<file path="config.mk">
export PLATFORM = asap7
export DESIGN_NAME = uart_tx_scheduler
export DESIGN_NICKNAME = d
export VERILOG_FILES = /design/src/rtl/uart_tx_scheduler.sv
export SDC_FILE = /design/constraint.sdc
export NUM_CORES = 1
export LEC_CHECK = 0
export BUFFER_PORTS_ARGS = -buffer_cell BUFx4_ASAP7_75t_R
export CORE_ASPECT_RATIO = 1.2
export CORE_MARGIN = 2
export CORE_UTILIZATION = 48
export CORNER = TC
export CTS_CLUSTER_SIZE = 12
export DETAILED_ROUTE_END_ITERATION = 16
export GPL_ROUTABILITY_DRIVEN = 0
export GPL_TIMING_DRIVEN = 0
export PLACE_DENSITY = 0.77
export SKIP_LAST_GASP = 1
export SYNTH_ARGS = -nofsm -noshare
export SYNTH_HDL_FRONTEND = slang
export SYNTH_SLANG_ARGS = --single-unit
export TNS_END_PERCENT = 30
</file>
<file path="constraint.sdc">
# times in ps, capacitances in fF
create_clock -name CLK -period 200 [get_ports CLK]
set_clock_uncertainty 5 [all_clocks]
set_input_delay 40 -clock CLK [delete_from_list [all_inputs] [get_ports CLK]]
set_output_delay 40 -clock CLK [all_outputs]
set_load 10 [all_outputs]
</file>
<file path="src/rtl/uart_tx_scheduler.sv">
// Round-robin share of one UART transmitter between two requesters, 1- or 2-byte messages, low byte first.
// Latency: request sampled at edge N -> grant pulse in N+1 -> first tx_valid in N+2 when the transmitter is free.
// Backpressure: each byte waits in SEND while i_busy is high; a byte whose valid is not answered by busy within BUSY_TO cycles is re-issued.
module uart_tx_scheduler #(
    parameter int DATA_WIDTH = 8,
    parameter int BUSY_TO    = 4
) (
    input  logic                    CLK,
    input  logic                    RST,
    input  logic                    i_req0,
    input  logic [2*DATA_WIDTH-1:0] i_req0_data,
    input  logic                    i_req0_len2,
    output logic                    o_gnt0,
    input  logic                    i_req1,
    input  logic [2*DATA_WIDTH-1:0] i_req1_data,
    input  logic                    i_req1_len2,
    output logic                    o_gnt1,
    input  logic                    i_busy,
    output logic [DATA_WIDTH-1:0]   o_tx_data,
    output logic                    o_tx_valid,
    output logic                    o_idle
);
    localparam int CW = $clog2(BUSY_TO + 1);

    typedef enum logic [1:0] {IDLE, SEND, WAIT_H, WAIT_L} state_t;

    state_t                    state, state_d;
    logic [2*DATA_WIDTH-1:0]   msg_data, msg_data_d;
    logic                      msg_len2, msg_len2_d;
    logic                      byte_idx, byte_idx_d;
    logic                      last_gnt, last_gnt_d;
    logic [CW-1:0]             cnt, cnt_d;
    logic                      gnt0_d, gnt1_d, tx_valid_d, idle_d;
    logic [DATA_WIDTH-1:0]     tx_data_d;
    logic [DATA_WIDTH-1:0]     cur_byte;
    logic                      pick1;

    assign cur_byte = byte_idx ? msg_data[2*DATA_WIDTH-1:DATA_WIDTH] : msg_data[DATA_WIDTH-1:0];
    // Requester 1 wins when alone, or on a tie when requester 0 was served last.
    assign pick1    = i_req1 && (!i_req0 || !last_gnt);

    always_comb begin
        state_d    = state;
        msg_data_d = msg_data;
        msg_len2_d = msg_len2;
        byte_idx_d = byte_idx;
        last_gnt_d = last_gnt;
        cnt_d      = cnt;
        gnt0_d     = 1'b0;
        gnt1_d     = 1'b0;
        tx_valid_d = 1'b0;
        tx_data_d  = o_tx_data;
        case (state)
            IDLE: begin
                if (i_req0 || i_req1) begin
                    if (pick1) begin
                        msg_data_d = i_req1_data;
                        msg_len2_d = i_req1_len2;
                        gnt1_d     = 1'b1;
                        last_gnt_d = 1'b1;
                    end else begin
                        msg_data_d = i_req0_data;
                        msg_len2_d = i_req0_len2;
                        gnt0_d     = 1'b1;
                        last_gnt_d = 1'b0;
                    end
                    byte_idx_d = 1'b0;
                    state_d    = SEND;
                end
            end
            SEND: begin
                if (!i_busy) begin
                    tx_valid_d = 1'b1;
                    tx_data_d  = cur_byte;
                    cnt_d      = '0;
                    state_d    = WAIT_H;
                end
            end
            WAIT_H: begin
                if (i_busy) begin
                    state_d = WAIT_L;
                end else begin
                    cnt_d = cnt + CW'(1);
                    if (cnt == CW'(BUSY_TO - 1)) begin
                        state_d = SEND;
                    end
                end
            end
            WAIT_L: begin
                if (!i_busy) begin
                    if (msg_len2 && !byte_idx) begin
                        byte_idx_d = 1'b1;
                        state_d    = SEND;
                    end else begin
                        state_d = IDLE;
                    end
                end
            end
            default: state_d = IDLE;
        endcase
        idle_d = (state_d == IDLE);
    end

    always_ff @(posedge CLK) begin
        if (RST) begin
            state      <= IDLE;
            msg_data   <= '0;
            msg_len2   <= 1'b0;
            byte_idx   <= 1'b0;
            last_gnt   <= 1'b1;
            cnt        <= '0;
            o_gnt0     <= 1'b0;
            o_gnt1     <= 1'b0;
            o_tx_valid <= 1'b0;
            o_tx_data  <= '0;
            o_idle     <= 1'b1;
        end else begin
            state      <= state_d;
            msg_data   <= msg_data_d;
            msg_len2   <= msg_len2_d;
            byte_idx   <= byte_idx_d;
            last_gnt   <= last_gnt_d;
            cnt        <= cnt_d;
            o_gnt0     <= gnt0_d;
            o_gnt1     <= gnt1_d;
            o_tx_valid <= tx_valid_d;
            o_tx_data  <= tx_data_d;
            o_idle     <= idle_d;
        end
    end
endmodule

</file>
* After elaboration in Yosys (flattened, before gate mapping)
Index checks and enable logic that the tools add are counted.
** Storage, ports and cells
- Bits in registers :: 36
- Input bits :: 39
- Output and inout port bits :: 12
- Logic and storage cells :: 62
** Cells by class
- Add/subtract/negate cells :: 1
- Equal/unequal tests :: 9
- Muxes and demuxes :: 20
- Bitwise operators :: 4
- Reductions and logical operators :: 17
** Operator list (number)
- 16-bit two-way mux :: 1
- 2-bit two-way mux :: 5
- 2-bit inequality test, second input constant :: 5
- 1-bit two-way mux :: 8
- 8-bit two-way mux :: 1
- 2-bit one-hot mux with 4 select lines :: 1
- 3-bit two-way mux :: 2
- 3-bit one-hot mux with 2 select lines :: 1
- 2-bit == test, second input constant :: 2
- 2-bit zero test :: 2
- 1-bit inverter :: 4
- 2-bit AND reduction :: 2
- 4-bit AND reduction :: 1
- 2-bit nonzero test :: 2
- 3-bit by 1-bit adder with 3-bit output, second input constant :: 1
- 3-bit by 2-bit == test with 1-bit output, second input constant :: 1
- 1-bit zero test :: 3
- 3-bit AND reduction :: 1
- 3-bit OR reduction :: 1
- 2-bit by 1-bit == test with 1-bit output, second input constant :: 1
- 1-bit logical AND :: 2
- 1-bit logical OR :: 2
- 1-bit one-hot mux with 2 select lines :: 1
- 2-bit OR reduction :: 1

* Longest topological paths before layout
Gate-level depths: netlist (run 1).
- Depth after elaboration :: 6
- Gate-level depth with buffers :: 7
- Mapped depth without buffers :: 4

* Least setup slack after synthesis (run 1)
OpenSTA, ideal clock, no wires.
- Path kind :: flip-flop to flip-flop
- Start :: reg state[0]
- End :: reg msg_data[7]
- Setup time :: 20.0 ps
- Arrival time :: 197.4 ps
- Required time :: 175.0 ps
- Path slack :: -22.5 ps
- Stages on the path, launching flop included :: 7
- Period minus slack after synthesis :: 222.5 ps
- Cells stage by stage :: DFFHQNx1 > BUFx6f > AND2x4 > AND4x1 > BUFx6f > BUFx12f > AO222x2
** On the way
- Cells in the longest elaborated chain, start to end :: 2
** RTL lines
- start, declared :: RTL line 27 : state_t state, state_d;
- start signal, assigned :: RTL line 118 : state <= state_d;
- 2-bit zero test :: RTL line 53 : case (state)
- 2-bit AND reduction (no source line)
- end signal, assigned :: RTL line 119 : msg_data <= msg_data_d;
- end, declared :: RTL line 28 : logic [2*DATA_WIDTH-1:0] msg_data, msg_data_d;
No other way between the ends.
A chain may end at the register's enable or synchronous reset.

* Final worst setup path (run 1)
Same ends and word-level chain as after synthesis.

==> flow_summary.json, run 1 <==
{
  "total_power_uw": 500.8,
  "path_cells": "BUFx6f -> AND2x4 -> AND4x1 -> BUFx6f -> BUFx12f -> AO222x2",
  "synth-seq-cells": 36,
  "p_comb_frac": 0.283,
  "grt.total_usage": 0.05187,
  "cts_hold_buf": 0,
  "cts_tree": "built",
  "ys_warn_count": 1,
  "firstDrtPassIters": 4,
  "pwr-share-seq": 0.494,
  "required_ps": 235,
  "cap_violations": 0,
  "ant_nets": 0,
  "max_stage_delay_ps": 63,
  "clk_path_buf_depth": 2,
  "tightest_slew_ps": 51.32,
  "placed_area_sq_um": 30.94,
  "r2r_slack_ps": -25,
  "layout_common_cells": "BUFx4, INVx1, DFFHQNx1, AO222x2, BUFx6f",
  "synth_compound_area_frac": 0.2753,
  "clock_latency_ps": 52,
  "cts_inserted_buffers": 5,
  "synth_xor_area_frac": 0,
  "synth_area_sq_um": 24.20,
  "path_max_fanout": 10,
  "end_kind": "flip-flop",
  "final-max-slew-violation-count": 0,
  "fillers": 237,
  "arrival_ps": 260,
  "synth_comb_area_leader": "compound AO/OA/AOI/OAI gates",
  "p_int_uw": 360.0,
  "initial_utilization": 0.4982,
  "final_cell_area_sq_um": 33.80,
  "multi_input_area_sq_um": 10.35,
  "overflow": 0,
  "grt_max_degree": 11,
  "cts_max_level": 2,
  "postSynthCellCount": 177,
  "clk_pin_slew_ps": 33,
  "route.detailed.drc": 0,
  "viasPerCell": 5.720,
  "seq_area_sq_um": 10.50,
  "status": "complete, but fails checks",
  "final_common_cell": "BUFx4",
  "syn_avg_cell_area_sq_um": 0.1367,
  "clkPwrFrac": 0.223,
  "grt_pass1_vias": 1734,
  "rsz0062_at_grt": "yes",
  "sw_frac_of_total": 0.2810,
  "die_y_um": 11.78,
  "start_kind": "flip-flop",
  "ys_seq_area_frac": 0.4337,
  "synth_fp_nets": 216,
  "ir_drop_mv": 3.099,
  "die-area_sq_um": 123.5,
  "min_period_over_period": 1.125,
  "synthAdderAreaFrac": 0,
  "vias": 1756,
  "hp-class": "primary input to flip-flop",
  "clock.fmax_mhz": 4442,
  "path_class": "flip-flop to flip-flop",
  "fp-row-count": 28,
  "power_switching_uw": 140.7,
  "port_buffers": 50,
  "cellPowerDensity_nw_per_um2": 14820,
  "wire_per_inst_um": 1.681,
  "syn_to_final_growth_pct": 39.64,
  "slew_headroom": 0.8396,
  "fin_nets": 289,
  "leakage_uw": 0.03466,
  "post-place-ws_ps": -35.82,
  "ys.flop_type": "DFFHQNx1",
  "top_level_ports": 51,
  "slowest_stage": "DFFHQNx1",
  "drtIter0Drc": 31,
  "diodes": 0,
  "path_common_cell": "BUFx6f",
  "core-area_sq_um": 48.58,
  "whs_ps": 4.380,
  "synthSimpleGateAreaFrac": 0.1488,
  "drive_gt1_frac": 0.5139,
  "fin_ws_ps": -25.10,
  "cts_sinks": 36,
  "drt-total-wl_um": 516,
  "hpwlAfterDp_um": 396.8,
  "root_buffer": "BUFx2",
  "grt_pass1_wl_um": 820,
  "finalCriticalPeriod_ps": 225.1,
  "final-hold-violation-count": 0,
  "postSynth.asyncResetShare": 0,
  "violations": "negative setup slack",
  "setup_viol": 38,
  "synth_cell_types": 26,
  "die_w_um": 10.48
}
## state kept, by name, indices dropped and copies added, names as in the netlist
name / flops
byte_idx: 1
o_tx_data: 8
last_gnt: 1
msg_len2: 1
msg_data: 16
cnt: 3
state: 2
o_gnt1: 1
o_idle: 1
o_gnt0: 1
o_tx_valid: 1
## cell usage after synthesis (all sizes together) (2+ instances only)
master  number  area share
OR2          2      0.0072
AND3         4       0.014
BUF         13       0.070
AND4         3       0.013
AO21        10       0.036
OA211        8       0.039
AOI21        3       0.014
AO222       17        0.12
DFFHQN      36        0.43
OA21         8       0.034
NOR2        13       0.047
OR3          2      0.0072
NAND2       10       0.039
AND2         4       0.017
INV         39       0.072
## timing repair
item	4_1_cts	5_1_grt
setup endpoints to repair	38	44
endpoints found under the hold margin	0	0
setup buffers	12	3
resized for setup	7	10
cloned	2	1
pin swaps	5	2
## routing by layer
metal  GRT usage  wire, um  vias to the layer above
M2       0.09475       187                      884
M3       0.09610       227                       94
M4       0.04062        66                       26
M7             0         0                        -
M5       0.02525        35                        0
M6             0         0                        0
M1             -         -                      752
## worst paths after layout
path	startpoint	end	cells past startpoint
worst max-delay path	state[0]	msg_data[7]	6
worst min-delay path	RST	state[1]	2
worst max register to register	state[0]	msg_data[7]	6
worst min register to register	last_gnt	last_gnt	1
## power by group through the flow
stage          registers [uW]  clock network (uW)  logic (uW)
6_report                  247                 111         142
3_5_place_dp              257                   0         125
2_1_floorplan             256                   0        88.0
3_3_place_gp              257                   0         124
5_1_grt                   248                 121         147
4_1_cts                   247                 112         138
## kinds of logic (layout without fill, tap and decap cells)
logic type,after synthesis,count (layout)
buffers and inverters,52,126
AO/OA/AOI/OAI,50,50
AND/OR/NAND/NOR,39,39
flip-flops,36,36
## critical path, delay by kind of cell (launching register included)
| kind | cells | cell delay, ps |
|---|---|---|
| buf+inv | 3 | 66 |
| simple gates | 2 | 50 |
| flops | 1 | 63 |
| compound gates | 1 | 25 |
## through the flow
step | setup TNS, ps | util | std cells
floorplan | -253.2 | - | 177
global placement | -504.4 | 0.6369 | 283
detailed placement | -502.1 | 0.6369 | 283
CTS | -443.9 | 0.6849 | 304
global route | -681.1 | 0.6957 | 307
finish | -488.1 | 0.6957 | 307
## cell type report
cell class                 count  area share
multi-input combinational     89      0.3063
sequential                    36      0.3106
tap                           56     0.04832
clock buffer                   8     0.01855
timing repair buffer          68      0.2127
inverter                      39     0.05220
buffer                        11     0.05134
Power figures use the tool's default switching activity.
==> run 2, diff against run 1 <==
PLACE_DENSITY = 0.83   (was 0.77)
==> run 2 against run 1 <==
Net effect:
- the run still ends with negative setup slack unresolved
- sequential share of layout area is 0.95 points higher
- worst hold slack improved by 2.6 ps
- clock power hardly changed
- register-to-register slack about the same
- core utilization decreased by 2.1 points
- maximum frequency up 0.55%
- worst setup slack improved by 1.2 ps
- flip-flop and latch count unchanged
- critical endpoint is now msg_data[12]
- largest cell class unchanged
==> flow_summary.json, run 2 (synthesis gave the netlist of run 1 again) <==
{
  "required_ps": 234,
  "p_comb_frac": 0.272,
  "violations": "negative setup slack",
  "core-area_sq_um": 48.58,
  "start_kind": "flip-flop",
  "clock.fmax_mhz": 4467,
  "top_level_ports": 51,
  "grt_pass1_wl_um": 788,
  "rsz0062_at_grt": "yes",
  "dp_cells": 283,
  "path_cells": "BUFx6f -> AND2x4 -> AND4x1 -> BUFx6f -> BUFx12f -> AO222x2",
  "viasPerCell": 5.800,
  "clk_path_buf_depth": 2,
  "cellPowerDensity_nw_per_um2": 14960,
  "p_int_uw": 354.0,
  "reg_top3": "msg_data x16, o_tx_data x8, cnt x3",
  "drtIter0Drc": 10,
  "use_m3": 0.09359,
  "status": "complete, but fails checks",
  "fin_nets": 282,
  "cts_sinks": 36,
  "total_power_uw": 490.6,
  "slowest_stage": "DFFHQNx1",
  "finalCriticalPeriod_ps": 223.9,
  "grt_pass1_vias": 1727,
  "ant_nets": 0,
  "die_w_um": 10.48,
  "fin_ws_ps": -23.86,
  "leakage_uw": 0.03254,
  "gr-usage-m4": 0.03217,
  "clk_pin_slew_ps": 30,
  "port_buffers": 50,
  "m2_usage": 0.09078,
  "cts_inserted_buffers": 5,
  "setup_viol": 30,
  "max_flop_register": "msg_data",
  "path_max_fanout": 10,
  "firstDrtPassIters": 2,
  "overflow": 0,
  "tightest_slew_ps": 51.87,
  "initial_utilization": 0.4982,
  "power_switching_uw": 136.5,
  "cap_violations": 0,
  "hpwlAfterDp_um": 395.4,
  "grt.total_usage": 0.04961,
  "root_buffer": "BUFx2",
  "vias": 1740,
  "grt_max_degree": 11,
  "finalNonFillerCells": 300,
  "cts_tree": "built",
  "die-area_sq_um": 123.5,
  "path_class": "flip-flop to flip-flop",
  "busiest_layer": "M3",
  "final-hold-violation-count": 0,
  "hp-class": "primary input to flip-flop",
  "sw_frac_of_total": 0.2782,
  "final_common_cell": "BUFx4",
  "path_common_cell": "BUFx6f",
  "slew_headroom": 0.8379,
  "layout_common_cells": "BUFx4, INVx1, DFFHQNx1, AO222x2, NOR2x1",
  "syn_to_final_growth_pct": 35.48,
  "drive_gt1_frac": 0.5000,
  "min_period_over_period": 1.119,
  "max_stage_delay_ps": 62,
  "cts_max_level": 2,
  "final-max-slew-violation-count": 0,
  "end_kind": "flip-flop",
  "route.detailed.drc": 0,
  "fp-row-count": 28,
  "wire_per_inst_um": 1.643,
  "clock_latency_ps": 51,
  "cts_hold_buf": 0,
  "arrival_ps": 258,
  "pwr-share-seq": 0.505,
  "diodes": 0,
  "largest_register_ff_count": 16,
  "drt-total-wl_um": 493,
  "die_y_um": 11.78,
  "clkPwrFrac": 0.223,
  "ir_drop_mv": 3.595
}
## run 2: cell count changes in the layout (fill, tap and decap cells not counted), sizes merged
cell	previous run	this run
BUF	87	80
## run 2: path summary, 6_finish.rpt
kind | cells past startpoint | startpoint | to | slack (ps)
worst max-delay path | 6 | state[0] | msg_data[12] | -24
worst min-delay path | 2 | RST | state[1] | 7
worst max register to register | 6 | state[0] | msg_data[12] | -24
worst min register to register | 1 | last_gnt | last_gnt | 52
## run 2: what timing repair did
item / CTS / global route
pin swaps: 3 / 3
gates resized for setup: 4 / 1
setup buffers: 8 / 1
endpoints found under the setup margin: 38 / 39
gates cloned: 1 / 0
## run 2: metrics by stage
step                worst slack (ps)    util  setup TNS (ps)  hold WS [ps]  cell area (sq um)
floorplan                     -18.96       -          -253.2         37.16              24.20
global placement              -35.02  0.6369          -499.1         52.68              30.94
detailed placement            -35.94  0.6369          -508.4         53.40              30.94
CTS                           -23.13  0.6708          -381.2         5.732              32.59
global route                  -30.13  0.6750          -625.9         3.863              32.79
finish                        -23.86  0.6750          -402.6         7.011              32.79
## run 2: per-layer routing
| layer | vias to the layer above | wire length, um | share of wire |
|---|---|---|---|
| M7 | - | 0 | 0 |
| M6 | 0 | 0 | 0 |
| M5 | 0 | 43 | 0.087 |
| M4 | 30 | 51 | 0.10 |
| M3 | 80 | 217 | 0.44 |
| M2 | 892 | 180 | 0.37 |
| M1 | 738 | - | - |
## run 2: power groups by stage
stage,clock network (uW),registers (uW),logic (uW)
floorplan,0,256,88.0
global placement,0,257,124
detailed placement,0,257,125
CTS,111,248,133
global route,118,248,139
finish,109,248,134
## run 2: worst max-delay path: cells and delay by family (launching register included)
family / cells / cell delay, ps
buffers and inverters: 3 / 67
AO/OA/AOI/OAI: 1 / 24
AND/OR/NAND/NOR: 2 / 51
flip-flops: 1 / 62
## run 2: cell type report
cell class                 count  area, sq um
inverter                      39        1.735
buffer                        12        1.750
sequential                    36        10.50
timing repair buffer          60        6.197
clock buffer                   8       0.6269
tap                           56        1.633
multi-input combinational     89        10.35
fill                         264        15.79
==> run 3, diff against run 2 <==
CELL_PAD_IN_SITES_DETAIL_PLACEMENT = 0   (was not set)
CELL_PAD_IN_SITES_GLOBAL_PLACEMENT = 1   (was not set)
CORE_UTILIZATION = 37   (was 48)
==> run 3 against run 2 <==
Net effect:
- the run still ends with negative setup slack unresolved
- core utilization shrank 14 points
- clock power grew 34%
- clock-buffer cell count is the same
- via count grew 0.57%
- final area grew 3.4%
- worst hold slack lost 0.19 ps
- final cell count grew 4.3%
- largest power group unchanged
==> flow_summary.json, run 3 (synthesis gave the netlist of run 1 again) <==
{
  "slew_headroom": 0.8356,
  "port_buffers": 50,
  "finalCriticalPeriod_ps": 221.5,
  "final_common_cell": "BUFx4",
  "ir_drop_mv": 3.440,
  "path_class": "flip-flop to flip-flop",
  "die-area_sq_um": 146.4,
  "slowest_stage": "DFFHQNx1",
  "path_common_cell": "BUFx6f",
  "clk_path_buf_depth": 2,
  "root_buffer": "BUFx2",
  "max_flop_register": "msg_data",
  "drive_gt1_frac": 0.5100,
  "crit_family": "buffers and inverters",
  "vias": 1750,
  "path_cells": "BUFx6f -> AND2x4 -> AND4x1 -> BUFx6f -> BUFx6f -> AO222x2",
  "leakage_uw": 0.03425,
  "grt.total_usage": 0.04360,
  "min_period_over_period": 1.107,
  "route.detailed.drc": 0,
  "grt_pass1_wl_um": 817,
  "die_y_um": 12.86,
  "fillers": 344,
  "end_kind": "flip-flop",
  "start_kind": "flip-flop",
  "fin_ws_ps": -21.49,
  "cts_tree": "built",
  "overflow": 0,
  "top_level_ports": 51,
  "final-hold-violation-count": 0,
  "clock_latency_ps": 52,
  "cap_violations": 0,
  "wire_per_inst_um": 1.671,
  "ant_nets": 0,
  "fin_util": 0.5382,
  "rsz0062_at_grt": "yes",
  "reg_top3": "msg_data x16, o_tx_data x8, cnt x3",
  "largest_register_ff_count": 16,
  "r2r_slack_ps": -21,
  "hpwlAfterDp_um": 407,
  "fp-row-count": 32,
  "path_max_fanout": 4,
  "hp-class": "primary input to flip-flop",
  "min_from": "RST",
  "diodes": 0,
  "cts_hold_buf": 0,
  "cts_inserted_buffers": 5,
  "cts_sinks": 36,
  "layout_common_cells": "BUFx4, INVx1, DFFHQNx1, AO222x2",
  "tightest_slew_ps": 52.60,
  "max_stage_delay_ps": 62,
  "drt-total-wl_um": 523,
  "die_w_um": 11.38,
  "status": "complete, but fails checks",
  "clk_pin_slew_ps": 31,
  "cellPowerDensity_nw_per_um2": 15700,
  "viasPerCell": 5.591,
  "placed_area_sq_um": 31.17,
  "reg2reg_from": "state[0]",
  "grt_max_degree": 12,
  "initial_utilization": 0.3843,
  "final-max-slew-violation-count": 0,
  "startpoint": "state[0]",
  "violations": "negative setup slack",
  "drtIter0Drc": 14,
  "firstDrtPassIters": 3,
  "grt_pass1_vias": 1764,
  "crit_buf_inv": 3,
  "fin_nets": 287,
  "setup_viol": 32,
  "clock.fmax_mhz": 4515,
  "syn_to_final_growth_pct": 40.06,
  "core-area_sq_um": 62.99,
  "required_ps": 236,
  "arrival_ps": 257,
  "cts_max_level": 2,
  "final_cell_area_sq_um": 33.90
}
==> run 3: cell count changes in the layout (fill, tap and decap cells not counted), sizes merged <==
| cell | change |
|---|---|
| BUF | +5 |
==> run 3: per-layer routing <==
layer	routed length [um]	track usage	vias up
M7	0	0	-
M6	0	0	0
M5	48	0.02740	2
M4	50	0.02444	34
M3	231	0.08056	91
M2	193	0.08302	875
M1	-	-	748
==> run 3: layout make-up <==
class                   count  area [sq um]  area share
flip-flops and latches     36         10.50      0.3097
multi-input cells          89         10.35      0.3054
repair buffers             65         6.809      0.2009
well taps                  64         1.866     0.05505
plain buffers              12         1.750     0.05161
inverters                  39         1.735     0.05118
clock buffers               8        0.8894     0.02624
==> run 3: through the flow <==
stage / hold slack (ps) / setup slack (ps) / TNS, ps / power [uW] / instances
5_1_grt: 5.089 / -24.77 / -661.4 / 547.4 / 313
2_1_floorplan: 37.16 / -18.96 / -253.2 / 343.9 / 177
6_report: 6.819 / -21.49 / -473.9 / 532.2 / 313
3_3_place_gp: 52.83 / -35.85 / -515.9 / 381.9 / 291
4_1_cts: 5.303 / -22.62 / -414.3 / 530.0 / 308
3_5_place_dp: 53.29 / -36.50 / -526.7 / 382.3 / 291
==> run 3: final timing paths <==
check | end | cells past startpoint
setup reg to reg | msg_data[2] | 6
setup / recovery | msg_data[2] | 6
hold reg to reg | last_gnt | 1
hold / removal | state[1] | 2
==> run 3: timing repair <==
| action | CTS | global route |
|---|---|---|
| setup endpoints to repair | 38 | 43 |
| setup buffers | 8 | 3 |
| pin swaps | 4 | 8 |
| gates cloned | 2 | 2 |
| gates resized for setup | 6 | 7 |
==> run 3: power by group <==
part	total, uW	switching [uW]	internal [uW]
sequential	248	9.90	238
clock	146	70.1	76.2
combinational	138	62.7	75.6
==> run 3: worst reg2reg max path, delay by kind of cell (launching register included) <==
kind	cells	stage delay [ps]
AOI/OAI and AO/OA	1	25
buffers and inverters	3	65
DFF	1	62
and+or+nand+nor	2	55
